===== src/rtl/instr_loader_pkg.sv =====
// rtl/instr_loader_pkg.sv - shared state encoding and constants for the program loader
package instr_loader_pkg;

  typedef enum logic [2:0] {IDLE, LEN, LOAD, CHK, DONE, ERR} loader_state_t;

  localparam int LEN_BYTES = 4;

endpackage


===== src/rtl/byte_shift_le.sv =====
// rtl/byte_shift_le.sv - little-endian byte assembler: first byte in lands in bits [7:0]
module byte_shift_le
  import instr_loader_pkg::*;
(
  input  logic                   clk,
  input  logic                   rst,
  input  logic                   clear,
  input  logic                   shift,
  input  logic [7:0]             data,
  output logic [8*LEN_BYTES-1:0] value,
  output logic [8*LEN_BYTES-1:0] next_value,
  output logic [2:0]             count
);

  // Bytes enter at the top and move down, so after LEN_BYTES shifts byte 0 is the LSB.
  assign next_value = {data, value[8*LEN_BYTES-1:8]};

  always_ff @(posedge clk or posedge rst) begin
    if (rst) begin
      value <= '0;
      count <= '0;
    end else if (clear) begin
      value <= '0;
      count <= '0;
    end else if (shift) begin
      value <= next_value;
      count <= count + 3'd1;
    end
  end

endmodule


===== src/rtl/instr_loader.sv =====
// rtl/instr_loader.sv - byte-stream program loader; INSTR_LOADER_CHECKSUM_EN adds a trailing XOR checksum byte
module instr_loader
  import instr_loader_pkg::*;
#(
  parameter int                       ADDRESS_WIDTH = 32,
  parameter int                       MEM_ADDR_BITS = 12,
  parameter logic [ADDRESS_WIDTH-1:0] BASE_ADDR     = '0
) (
  input  logic                     clk,
  input  logic                     rst,
  input  logic                     start,
  input  logic                     byte_valid,
  input  logic [7:0]               byte_data,
  output logic                     byte_ready,
  output logic                     wr_en,
  output logic [ADDRESS_WIDTH-1:0] wr_addr,
  output logic [7:0]               wr_data,
  output logic                     busy,
  output logic                     done,
  output logic                     error,
  output logic                     cpu_rst,
  output logic [MEM_ADDR_BITS:0]   byte_count
);

  localparam int               LW      = 8 * LEN_BYTES;
  localparam logic [LW-1:0]    MAX_LEN = LW'(1) << MEM_ADDR_BITS;

  loader_state_t           state, next_state;
  logic                    session_start;
  logic                    shift_en;
  logic [LW-1:0]           len_value;
  logic [LW-1:0]           len_next;
  logic [2:0]              len_count;
  logic [MEM_ADDR_BITS:0]  count_next;

`ifdef INSTR_LOADER_CHECKSUM_EN
  logic [7:0]              csum;
  localparam loader_state_t AFTER_PAYLOAD = CHK;
`else
  localparam loader_state_t AFTER_PAYLOAD = DONE;
`endif

  assign count_next = byte_count + 1'b1;

  byte_shift_le u_len (
    .clk        (clk),
    .rst        (rst),
    .clear      (session_start),
    .shift      (shift_en),
    .data       (byte_data),
    .value      (len_value),
    .next_value (len_next),
    .count      (len_count)
  );

  always_ff @(posedge clk or posedge rst) begin
    if (rst) begin
      state <= IDLE;
    end else begin
      state <= next_state;
    end
  end

  always_comb begin
    next_state    = state;
    byte_ready    = 1'b0;
    busy          = 1'b0;
    done          = 1'b0;
    error         = 1'b0;
    cpu_rst       = 1'b1;
    session_start = 1'b0;
    shift_en      = 1'b0;
    case (state)
      IDLE: begin
        if (start) begin
          next_state    = LEN;
          session_start = 1'b1;
        end
      end
      LEN: begin
        byte_ready = 1'b1;
        busy       = 1'b1;
        shift_en   = byte_valid;
        if (byte_valid && len_count == 3'(LEN_BYTES - 1)) begin
          if (len_next == '0) begin
            next_state = AFTER_PAYLOAD;
          end else if (len_next > MAX_LEN) begin
            next_state = ERR;
          end else begin
            next_state = LOAD;
          end
        end
      end
      LOAD: begin
        byte_ready = 1'b1;
        busy       = 1'b1;
        // Length was already bounded to MAX_LEN, so its low bits hold it exactly.
        if (byte_valid && count_next == len_value[MEM_ADDR_BITS:0]) begin
          next_state = AFTER_PAYLOAD;
        end
      end
`ifdef INSTR_LOADER_CHECKSUM_EN
      CHK: begin
        byte_ready = 1'b1;
        busy       = 1'b1;
        if (byte_valid) begin
          next_state = (byte_data == csum) ? DONE : ERR;
        end
      end
`endif
      DONE: begin
        done    = 1'b1;
        cpu_rst = 1'b0;
        if (start) begin
          next_state    = LEN;
          session_start = 1'b1;
        end
      end
      ERR: begin
        error = 1'b1;
        if (start) begin
          next_state    = LEN;
          session_start = 1'b1;
        end
      end
      default: next_state = IDLE;
    endcase
  end

  // Write port is registered: a payload byte accepted on this edge is written on the next.
  always_ff @(posedge clk or posedge rst) begin
    if (rst) begin
      wr_en      <= 1'b0;
      wr_addr    <= BASE_ADDR;
      wr_data    <= 8'h00;
      byte_count <= '0;
`ifdef INSTR_LOADER_CHECKSUM_EN
      csum       <= 8'h00;
`endif
    end else begin
      wr_en <= 1'b0;
      if (session_start) begin
        byte_count <= '0;
`ifdef INSTR_LOADER_CHECKSUM_EN
        csum       <= 8'h00;
`endif
      end else if (state == LOAD && byte_valid) begin
        wr_en      <= 1'b1;
        wr_addr    <= BASE_ADDR + ADDRESS_WIDTH'(byte_count);
        wr_data    <= byte_data;
        byte_count <= count_next;
`ifdef INSTR_LOADER_CHECKSUM_EN
        csum       <= csum ^ byte_data;
`endif
      end
    end
  end

endmodule


===== config.mk =====
export PLATFORM = asap7
export DESIGN_NAME = instr_loader
export DESIGN_NICKNAME = d
export VERILOG_FILES = /design/src/rtl/instr_loader_pkg.sv /design/src/rtl/byte_shift_le.sv /design/src/rtl/instr_loader.sv
export SDC_FILE = /design/constraint.sdc
export NUM_CORES = 1
export LEC_CHECK = 0
export ABC_AREA = 1
export BUFFER_PORTS_ARGS = -buffer_cell BUFx2_ASAP7_75t_R
export CAP_MARGIN = 20
export CORE_MARGIN = 3
export CORE_UTILIZATION = 45
export CORNER = TC
export DETAILED_ROUTE_END_ITERATION = 6
export PLACE_DENSITY_LB_ADDON = 0.12
export RECOVER_POWER = 100
export REMOVE_ABC_BUFFERS = 1
export SLEW_MARGIN = 20
export SYNTH_ARGS = -nofsm -noshare
export SYNTH_HDL_FRONTEND = slang
export SYNTH_SLANG_ARGS = --single-unit

===== constraint.sdc =====
# times in ps, capacitances in fF
create_clock -name clk -period 380 [get_ports clk]
set_clock_uncertainty 15 [all_clocks]
set_input_delay 57 -clock clk [delete_from_list [all_inputs] [get_ports clk]]
set_output_delay 57 -clock clk [all_outputs]
set_load 1 [all_outputs]

==> results of run 1 <==
## cells in the final DEF (no fill, tap or decap), drive strengths merged
master     netlist  routed
TIELO            1      19
OR2              1       1
NOR2            41      41
AOI21           15      15
NAND2           31      31
XOR2            10      10
AND4             7       7
AO32            40      40
AO21            30      30
XNOR2            1       1
INV             95      98
NAND3           11      11
BUF             42      83
AND2             6       6
TIEHI            1      73
OR4              2       2
OAI21           20      20
DFFASRHQN       73      73
AO22             1       1
AND3            36      36
NOR3             8       8
## kinds of logic after synthesis
| logic type | Yosys count |
|---|---|
| other | 2 |
| buffers and inverters | 137 |
| XOR/XNOR | 11 |
| flip-flops | 73 |
| AND/OR/NAND/NOR | 143 |
| AO/OA/AOI/OAI | 106 |
## worst min path at each step
stage	from	to	slack, ps
3_5_place_dp	state[2]$_DFFE_PP0P_	state[2]$_DFFE_PP0P_	54
5_1_grt	byte_data[4]	u_len.value[28]$_DFFE_PP0P_	14
4_1_cts	byte_data[6]	u_len.value[30]$_DFFE_PP0P_	0.5
2_1_floorplan	state[2]$_DFFE_PP0P_	state[2]$_DFFE_PP0P_	48
3_3_place_gp	state[2]$_DFFE_PP0P_	state[2]$_DFFE_PP0P_	53
6_report	byte_data[5]	u_len.value[29]$_DFFE_PP0P_	18
## power by group
group / internal [mW] / switching, mW
logic: 0.0797 / 0.122
registers: 0.183 / 0.0225
clock network: 0.0735 / 0.0821
## synth_stat cells
library cell	number
XOR2x1	1
AND2x2	6
OR4x1	2
INVx2	1
AO21x1	30
NOR2x1	39
NAND3x1	11
OR2x2	1
BUFx2	37
OAI21x1	20
TIELOx1	1
DFFASRHQNx1	73
NAND2x2	2
INVx1	94
BUFx3	1
BUFx5	1
AOI21x1	15
AND3x1	36
XOR2x2	9
NOR2x2	2
AO32x1	40
NOR3x1	8
AND4x1	7
NAND2x1	29
BUFx12f	1
TIEHIx1	1
XNOR2x2	1
AO22x1	1
BUFx6f	2
## state kept, by name, summed over array words and instances (netlist names)
register,cells
byte_count,13
state,3
u_len.count,3
u_len.value,32
wr_addr,13
wr_data,8
wr_en,1
## area by class of cell
type | instances | area share (%)
clock inverters | 3 | 0.3608
well taps | 84 | 3.367
clock buffers | 13 | 2.024
inverters | 95 | 5.713
repair buffers | 70 | 7.096
multi-input cells | 260 | 37.86
tie cells | 92 | 5.532
flip-flops and latches | 73 | 38.04
## layer usage
metal,vias to the layer above,wire length (um),track usage [%]
M1,1705,-,-
M2,2447,529,11.14
M3,235,691,10.68
M4,40,155,2.597
M5,0,42,1.562
M6,0,0,0
M7,-,0,0
## worst register-to-register path, stage delays in order (launching register included)
cell and delay (ps):
DFFASRHQNx1 82, NOR2x1 32, NAND2x2 29, INVx1 20, NAND2x1 33, OAI21x1 20, AOI21x1 21, NOR2x1 18
NOR2x1 14, NAND2x1 12, OAI21x1 20, NAND2x1 13, AOI21x1 13
## through the flow
step	hold WS, ps	setup slack [ps]	util (%)
4_1_cts	0.4945	17.62	54.62
6_report	18.04	21.02	54.49
3_3_place_gp	52.57	25.55	52.94
3_5_place_dp	54.14	15.83	52.94
2_1_floorplan	47.58	1.122	-
5_1_grt	13.98	5.487	54.49
==> flow_summary_export.csv, run 1 <==
group,metric,value,unit
run_status,status,"finished, final reports clean",
global_routing,grt-ovfl-total,0,
timing,setup_tns,0,ps
floorplan,initial_core_util,47.14,%
routing,route.antenna.remaining_nets,0,
timing,slew_viol_final,0,
logic_synthesis,synth-simple-area-share,22.66,%
layout,stdcell_count,690,
min_path,holdPathStages,3,
layout,drive_gt1_share,17.66,%
layout,multi_input_area,27.54,um^2
layout,nFillCells,770,
worst_setup_path,cp_top_family,"simple AND/OR/NAND/NOR gates",
logic_synthesis,synth_compound_area_share,18.28,%
power_and_ir_drop,power.total,563.3,uW
worst_setup_path,cp_num_buf_inv,1,
clock_network,cts.sinks,73,
layout,fin_area,72.74,um^2
clock_network,cts_buffer_depth,2,
clock_network,cts_made_buffers,9,
worst_setup_path,cp_slowest_cell,"DFFASRHQNx1",
worst_setup_path,start_kind,"flop",
floorplan,core-area,133.5,um^2
layout,final_nets,613,
timing,worstMarginPinSlew,285.0,ps
timing,slew_headroom,10.94,%
worst_setup_path,reg2reg_to,"state[2]$_DFFE_PP0P_",
routing,first_pass_iters,3,
power_and_ir_drop,power_leakage,52.08,nW
worst_setup_path,worstPathCellList,"NOR2x1 -> NAND2x2 -> INVx1 -> NAND2x1 -> OAI21x1 -> AOI21x1 -> NOR2x1 -> NOR2x1 -> NAND2x1 -> OAI21x1 -> NAND2x1 -> AOI21x1",
worst_setup_path,critPathCaptureType,"flop",
timing,fin_crit_sh,94.47,%
layout,antenna_cells,0,
clock_network,clock_latency,64,ps
global_routing,grt_start_max_net_pins,43,
logic_synthesis,synthDistinctLibCells,29,
timing,setup_violations,0,
floorplan,die_y,17.83,um
routing,drc_errors,0,
clock_network,cts.hold.buffers_added,7,
floorplan,fp-row-count,42,
placement,dp_hpwl,1090,um
logic_synthesis,yosysSeqAreaShare,43.98,%
clock_network,path_clk_slew,24,ps
timing,timing.fmax,2.786,GHz
worst_setup_path,path_depth,12,
timing,hold_viol,0,
layout,seqCellArea,27.67,um^2
worst_setup_path,ff2ff_setup_slack,21,ps
logic_synthesis,synthAdderAreaFrac,0,%
clock_network,cts_resized,0,
clock_network,tritoncts,"built",
worst_setup_path,crit_arrival,389,ps
worst_setup_path,ff2ff_path_depth,12,
power_and_ir_drop,ir_worst_vdd,2.120,mV
global_routing,grt_pass1_vias,4154,
logic_synthesis,syn_inst,472,
worst_setup_path,cp-endpoint,"state[2]$_DFFE_PP0P_",
placement,placed_cell_area,70.67,um^2
logic_synthesis,synth_warnings,1,
routing,drt_iter0_drc,120,
placement,gpl.final_weighted_congestion,0.5400,
logic_synthesis,synth_top_area_share,43.98,%
placement,dpl.cell_count,666,
logic_synthesis,yosys-top-cells-area,"DFFASRHQNx1, AO32x1, INVx1",
clock_network,cts_setup_buffers,0,
floorplan,die_x,17.83,um
power_and_ir_drop,powerDensity,7744,mW/mm^2
min_path,hp-class,"in -> reg",
logic_synthesis,synth_xor_area_share,2.827,%
routing,wl,1419,um
floorplan,die_area,317.7,um^2
routing,vias,4427,
routing,wl_per_cell,2.057,um
logic_synthesis,netlist_area,62.93,um^2
worst_setup_path,cp_max_fo,5,
worst_setup_path,path_class,"reg -> reg",
global_routing,grt_pass1_wl,2187,um
placement,portBuffers,51,
floorplan,design.portCount,71,
run,drv_cap,0,
layout,syn2layout_area_growth,15.59,%
worst_setup_path,rr_startpoint,"byte_count[4]$_DFFE_PP0P_",
logic_synthesis,synth_comb_area_leader,"simple AND/OR/NAND/NOR gates",
logic_synthesis,synth.largest_area_cell,"DFFASRHQNx1",
routing,avgViaCountPerCell,6.416,
timing,rsz0062_at_grt,"false",
worst_setup_path,critical_path.max_stage_delay,82,ps
worst_setup_path,cp-startpoint,"byte_count[4]$_DFFE_PP0P_",
clock_network,htree_levels,3,
global_routing,track_usage,5.331,%
timing,min_period,359.0,ps
worst_setup_path,cp_data_required_time,410,ps
logic_synthesis,ys_ff_latch,73,
logic_synthesis,syn_area_per_cell,0.1333,um^2
clock_network,cts_root_buffer,"BUFx4",
No activity file was read; power rests on OpenSTA's default activity.
==> run 2: changes to the inputs <==
- ABC_AREA: 1 -> not set
- SETUP_SLACK_MARGIN: not set -> 40.0
==> run 2 against run 1 <==
  * Final cell count is 6.4% lower
  * Critical path depth shrank 5
  * Utilization grew 1.3 points
  * Maximum frequency rose by 4.3%
  * Critical path type unchanged
  * Largest cell class unchanged
==> flow_summary_export.csv, run 2 <==
group,metric,value,unit
clock_network,cts_made_buffers,9,
timing,rsz0062_at_grt,"true",
global_routing,grt_pass1_wl,2102,um
placement,dp_hpwl,1009,um
power_and_ir_drop,internal_power,474.1,uW
clock_network,cts_buffer_depth,2,
floorplan,initial_core_util,46.53,%
logic_synthesis,synth_warnings,1,
worst_setup_path,cp_max_fo,2,
power_and_ir_drop,p_clk_share,19.1,%
routing,route.antenna.remaining_nets,0,
logic_synthesis,netlist_area,58.41,um^2
routing,first_pass_iters,3,
timing,fin_crit_sh,90.53,%
routing,wl_m2,460,um
logic_synthesis,ys.flop_type,"DFFASRHQNx1",
logic_synthesis,synth_top_area_share,47.38,%
layout,final_nets,572,
logic_synthesis,yosysMostFrequentCell,"DFFASRHQNx1",
logic_synthesis,yosys-top-cells-area,"DFFASRHQNx1, OR3x1, OA21x2",
routing,top_layer,"M5",
worst_setup_path,critPathCaptureType,"flop",
floorplan,design.portCount,71,
routing,vias,4311,
placement,gpl.final_weighted_congestion,0.5362,
worst_setup_path,path_class,"reg -> reg",
power_and_ir_drop,power_leakage,53.83,nW
routing,avgViaCountPerCell,6.673,
run,drv_cap,0,
layout,layout_common_cells,"DFFASRHQNx1, TIEHIx1, BUFx2",
floorplan,die_y,17.39,um
global_routing,grt_start_max_net_pins,42,
routing,wl,1374,um
run_status,status,"finished, final reports clean",
floorplan,die_area,302.5,um^2
layout,largestRegisters,"u_len.value (32), byte_count (13), wr_addr (13)",
global_routing,grt-ovfl-total,0,
worst_setup_path,crit_arrival,372,ps
timing,worstMarginPinSlew,275.5,ps
timing,min_period,344.0,ps
power_and_ir_drop,combPwrFrac,41.0,%
timing,timing.fmax,2.907,GHz
clock_network,clock_latency,64,ps
routing,dr_wl_m3,694,um
worst_setup_path,start_kind,"flop",
global_routing,track_usage,5.462,%
logic_synthesis,yosysSeqAreaShare,47.38,%
layout,top_register,"u_len.value",
logic_synthesis,synth.largest_area_cell,"DFFASRHQNx1",
clock_network,tritoncts,"built",
power_and_ir_drop,powerDensity,10990,mW/mm^2
routing,wl_m4,158,um
power_and_ir_drop,seqPwrFrac,39.9,%
timing,slew_headroom,13.90,%
layout,syn2layout_area_growth,19.95,%
floorplan,fp-row-count,41,
routing,drc_errors,0,
power_and_ir_drop,ir_worst_vdd,2.694,mV
power_and_ir_drop,p_sw_share,38.39,%
logic_synthesis,syn_area_per_cell,0.1418,um^2
layout,drive_gt1_share,30.50,%
layout,fin_area,70.06,um^2
layout,antenna_cells,0,
layout,nFillCells,712,
clock_network,cts.sinks,73,
min_path,hp-class,"in -> reg",
logic_synthesis,ys_ff_latch,73,
timing,setup_violations,0,
layout,largest_reg_flops,32,
logic_synthesis,syn_inst,412,
clock_network,path_clk_slew,23,ps
placement,portBuffers,51,
worst_setup_path,cp_data_required_time,408,ps
clock_network,cts_root_buffer,"BUFx4",
timing,slew_viol_final,0,
floorplan,core-area,125.5,um^2
placement,placed_cell_area,67.05,um^2
logic_synthesis,netlist_top_cells_count,"DFFASRHQNx1, INVx1, BUFx2, OR3x1, OA21x2",
routing,wl_per_cell,2.127,um
placement,dpl.cell_count,611,
layout,stdcell_count,646,
global_routing,grt_pass1_vias,3982,
power_and_ir_drop,switching_power,295.5,uW
logic_synthesis,async_reset_ff_share,100.0,%
floorplan,die_x,17.39,um
routing,drt_iter0_drc,141,
clock_network,htree_levels,3,
timing,hold_viol,0,
logic_synthesis,synthDistinctLibCells,34,
-- run 2: cell count changes in the layout (fill, tap and decap cells not counted), sizes merged, moves of 22 or more --
cell,before,now
INV,98,58
NOR2,41,8
AO32,40,5
OA21,0,31
BUF,83,105
OR3,0,42
-- run 2: routing by layer --
metal  global-route usage [%]  vias up
M1                          -     1576
M2                      10.58     2416
M3                      11.43      266
M4                      2.537       53
M5                      2.019        0
M6                          0        0
M7                          0        -
-- run 2: path summary, 6_finish.rpt --
path / startpoint / end / slack [ps] / depth (start not counted)
worst max-delay path: byte_count[0]$_DFFE_PP0P_ / state[2]$_DFFE_PP0P_ / 36 / 7
worst min-delay path: byte_data[0] / u_len.value[24]$_DFFE_PP0P_ / 17 / 3
worst max register to register: byte_count[0]$_DFFE_PP0P_ / state[2]$_DFFE_PP0P_ / 36 / 7
worst min register to register: u_len.value[24]$_DFFE_PP0P_ / u_len.value[16]$_DFFE_PP0P_ / 42 / 1
max in group asynchronous: rst / byte_count[7]$_DFFE_PP0P_ / 125 / 3
min in group asynchronous: rst / u_len.value[9]$_DFFE_PP0P_ / 44 / 2
-- run 2: layout make-up --
| class | count | area (um^2) | share of cell area, % |
|---|---|---|---|
| Sequential cell | 73 | 27.67 | 39.50 |
| Tap cell | 82 | 2.391 | 3.413 |
| Timing Repair Buffer | 92 | 7.203 | 10.28 |
| Tie cell | 92 | 4.024 | 5.744 |
| Clock inverter | 2 | 0.1458 | 0.2081 |
| Clock buffer | 13 | 1.443 | 2.060 |
| Inverter | 56 | 2.449 | 3.496 |
| Multi-Input combinational cell | 236 | 24.73 | 35.30 |
-- run 2: timing repair --
action | 4_1_cts | 5_1_grt
gates resized for setup | 5 | 0
pin swaps | 6 | 2
setup endpoints to repair | 12 | 4
endpoints found under the hold margin | 4 | 8
hold buffers | 3 | 5
cloned | 0 | 0
setup buffers | 8 | 4
-- run 2: power groups by stage --
stage / sequential (mW) / combinational (mW) / clock [mW]
2_1_floorplan: 0.304 / 0.262 / 0
3_3_place_gp: 0.312 / 0.312 / 0
3_5_place_dp: 0.312 / 0.314 / 0
4_1_cts: 0.307 / 0.316 / 0.148
5_1_grt: 0.311 / 0.332 / 0.155
6_report: 0.307 / 0.315 / 0.147
-- run 2: critical path: stages, from the launching register on --
cell         delay, ps
DFFASRHQNx1         65
BUFx2               27
OR5x1               53
XNOR2x2             29
OR5x1               41
OR4x1               35
OR5x1               45
OAI21x1             15
-- run 2: cells by family after synthesis --
group / share of synthesized area (%)
AO/OA/AOI/OAI: 19.97
XOR/XNOR: 4.693
buffers and inverters: 10.16
flip-flops: 47.38
other: 0.1498
AND/OR/NAND/NOR: 17.65
-- run 2: metrics by stage --
stage	power, mW	TNS (ps)	utilization (%)	hold WS (ps)	worst slack, ps
floorplan	0.5664	-740.4	-	39.77	-47.76
global placement	0.6248	0	53.41	41.44	26.55
detailed placement	0.6268	0	53.41	42.44	25.32
CTS	0.7719	0	55.57	0.3243	39.70
global route	0.7990	0	55.81	14.30	27.77
finish	0.7696	0	55.81	16.85	35.99
==> run 3: changes to the inputs <==
- ABC_AREA: not set -> 1
- CAP_MARGIN: 20 -> not set
==> run 3 against run 2 <==
  * Via count up 3.5%
  * Die area is 5.0% higher
  * Count of clock-buffer cells in the layout unchanged
  * Utilization down 0.56 points
  * Global-route usage decreased by 0.081 points
  * Critical path depth increased by 5
  * Non-clock buffer count shrank 14
  * Routed wire length rose by 4.1%
  * Worst setup slack worse by 7.0 ps
  * Highest routed layer unchanged
==> flow_summary_export.csv, run 3 (same netlist as run 1, synthesis figures left out) <==
group,metric,value,unit
timing,min_period,351.0,ps
clock_network,path_clk_slew,25,ps
clock_network,htree_levels,3,
clock_network,cts_made_buffers,9,
routing,drt_iter0_drc,138,
floorplan,initial_core_util,47.14,%
timing,fin_crit_sh,92.38,%
timing,worstMarginPinSlew,284.7,ps
clock_network,clock_latency,64,ps
worst_setup_path,crit_arrival,382,ps
worst_setup_path,critPathCaptureType,"flop",
routing,first_pass_iters,4,
timing,setup_tns,0,ps
routing,avgViaCountPerCell,6.385,
floorplan,design.portCount,71,
routing,wl_m2,526,um
routing,route.antenna.remaining_nets,0,
timing,slew_headroom,11.04,%
floorplan,core-area,133.5,um^2
placement,place_ws,15.83,ps
run_status,status,"finished, final reports clean",
worst_setup_path,worstPathCellList,"BUFx2 -> OAI21x1 -> INVx1 -> NOR2x1 -> XOR2x2 -> NAND2x1 -> NOR2x1 -> NAND2x1 -> NOR3x1 -> AOI21x1 -> OAI21x1 -> NAND2x1",
floorplan,die_area,317.7,um^2
clock_network,cts_buffer_depth,2,
worst_setup_path,cp_max_fo,6,
power_and_ir_drop,power_leakage,53.75,nW
worst_setup_path,cp_data_required_time,411,ps
timing,hold_ws,17.68,ps
clock_network,cts.sinks,73,
routing,wl,1430,um
layout,final_nets,622,
clock_network,tritoncts,"built",
layout,syn2layout_area_growth,17.19,%
min_path,hp-class,"in -> reg",
timing,timing.fmax,2.849,GHz
layout,drive_gt1_share,19.51,%
global_routing,grt_pass1_vias,4193,
floorplan,fp-row-count,42,
floorplan,die_y,17.83,um
placement,portBuffers,51,
power_and_ir_drop,ir_worst_vdd,2.169,mV
timing,hold_viol,0,
timing,fin_ws,28.96,ps
timing,setup_violations,0,
placement,placed_cell_area,70.67,um^2
layout,antenna_cells,0,
routing,wl_m4,153,um
worst_setup_path,path_class,"reg -> reg",
global_routing,grt-ovfl-total,0,
global_routing,grt_start_max_net_pins,43,
layout,top_register,"u_len.value",
timing,rsz0062_at_grt,"true",
global_routing,grt_pass1_wl,2208,um
power_and_ir_drop,powerDensity,7675,mW/mm^2
global_routing,track_usage,5.381,%
layout,fin_area,73.75,um^2
worst_setup_path,critical_path.max_stage_delay,79,ps
layout,final_common_cell,"INVx1",
floorplan,die_x,17.83,um
worst_setup_path,cp_slowest_cell,"DFFASRHQNx1",
placement,dpl.cell_count,666,
routing,dr_wl_m3,706,um
clock_network,cts_root_buffer,"BUFx4",
placement,gpl.final_weighted_congestion,0.5400,
worst_setup_path,cp_top_family,"simple AND/OR/NAND/NOR gates",
worst_setup_path,start_kind,"flop",
routing,wl_per_cell,2.046,um
layout,largestRegisters,"u_len.value (32), byte_count (13), wr_addr (13)",
layout,stdcell_count,699,
routing,vias,4463,
layout,largest_reg_flops,32,
timing,slew_viol_final,0,
worst_setup_path,crit_top_cell,"NAND2x1",
routing,drc_errors,0,
run,drv_cap,0,
worst_setup_path,cp_num_buf_inv,2,
placement,dp_hpwl,1090,um
layout,layout_common_cells,"INVx1, DFFASRHQNx1, TIEHIx1",
==> run 3: cell count changes in the layout (fill, tap and decap cells not counted), moves of 8 or more <==
cell	delta
AND3x1	+19
AO32x1	+35
AOI21x1	+8
INVx1	+38
NAND2x1	+16
NAND3x1	+10
NOR2x1	+29
OA21x2	-31
OR3x1	-41
==> run 3: report_power, final <==
group          internal (mW)  leakage, nW  total, mW  switching (mW)
clock network         0.0735         2.13      0.156          0.0825
registers              0.183         10.5      0.205          0.0214
logic                 0.0822         41.1      0.205           0.123
==> run 3: worst paths after layout <==
kind,depth (start not counted),endpoint,from,slack [ps]
setup reg to reg,12,state[0]$_DFFE_PP0P_,byte_count[0]$_DFFE_PP0P_,29
setup / recovery,12,state[0]$_DFFE_PP0P_,byte_count[0]$_DFFE_PP0P_,29
hold reg to reg,1,state[2]$_DFFE_PP0P_,state[2]$_DFFE_PP0P_,54
min in group asynchronous,2,wr_data[3]$_DFFE_PP0P_,rst,46
max in group asynchronous,3,wr_en$_DFF_PP0_,rst,125
hold / removal,3,u_len.value[28]$_DFFE_PP0P_,byte_data[4],18
==> run 3: stage by stage <==
step / total power [mW] / util [%]
after floorplan: 0.3660 / -
after global placement: 0.4109 / 52.94
after detailed placement: 0.4131 / 52.94
after CTS: 0.5711 / 55.30
after global routing: 0.5927 / 55.24
final: 0.5660 / 55.24
==> run 3: cell type report <==
class	count	area (um^2)
sequential	73	27.67
clock buffer	13	1.473
tap	84	2.449
tie	92	4.024
inverter	95	4.170
timing repair buffer	78	5.832
fill	771	59.75
multi-input combinational	261	27.86
clock inverter	3	0.2624
==> run 3: worst min-delay path: stages <==
cell,delay [ps]
BUFx2,15
BUFx2,19
AO32x1,22
==> run 3: layer usage <==
metal,GRT usage (%),vias up,part of all wire (%)
M7,0,-,0
M6,0,0,0
M5,1.562,0,3.0
M4,2.633,45,11
M3,10.87,234,49
M2,11.14,2461,37
M1,-,1723,-
==> run 3: timing repair <==
| item | 4_1_cts | 5_1_grt |
|---|---|---|
| pin swaps | 1 | 0 |
| hold buffers | 7 | 1 |
| endpoints found under the setup margin | 5 | 5 |
| gates resized for setup | 4 | 1 |
| cloned | 1 | 0 |
| hold endpoints to repair | 7 | 1 |
| setup buffers | 6 | 2 |
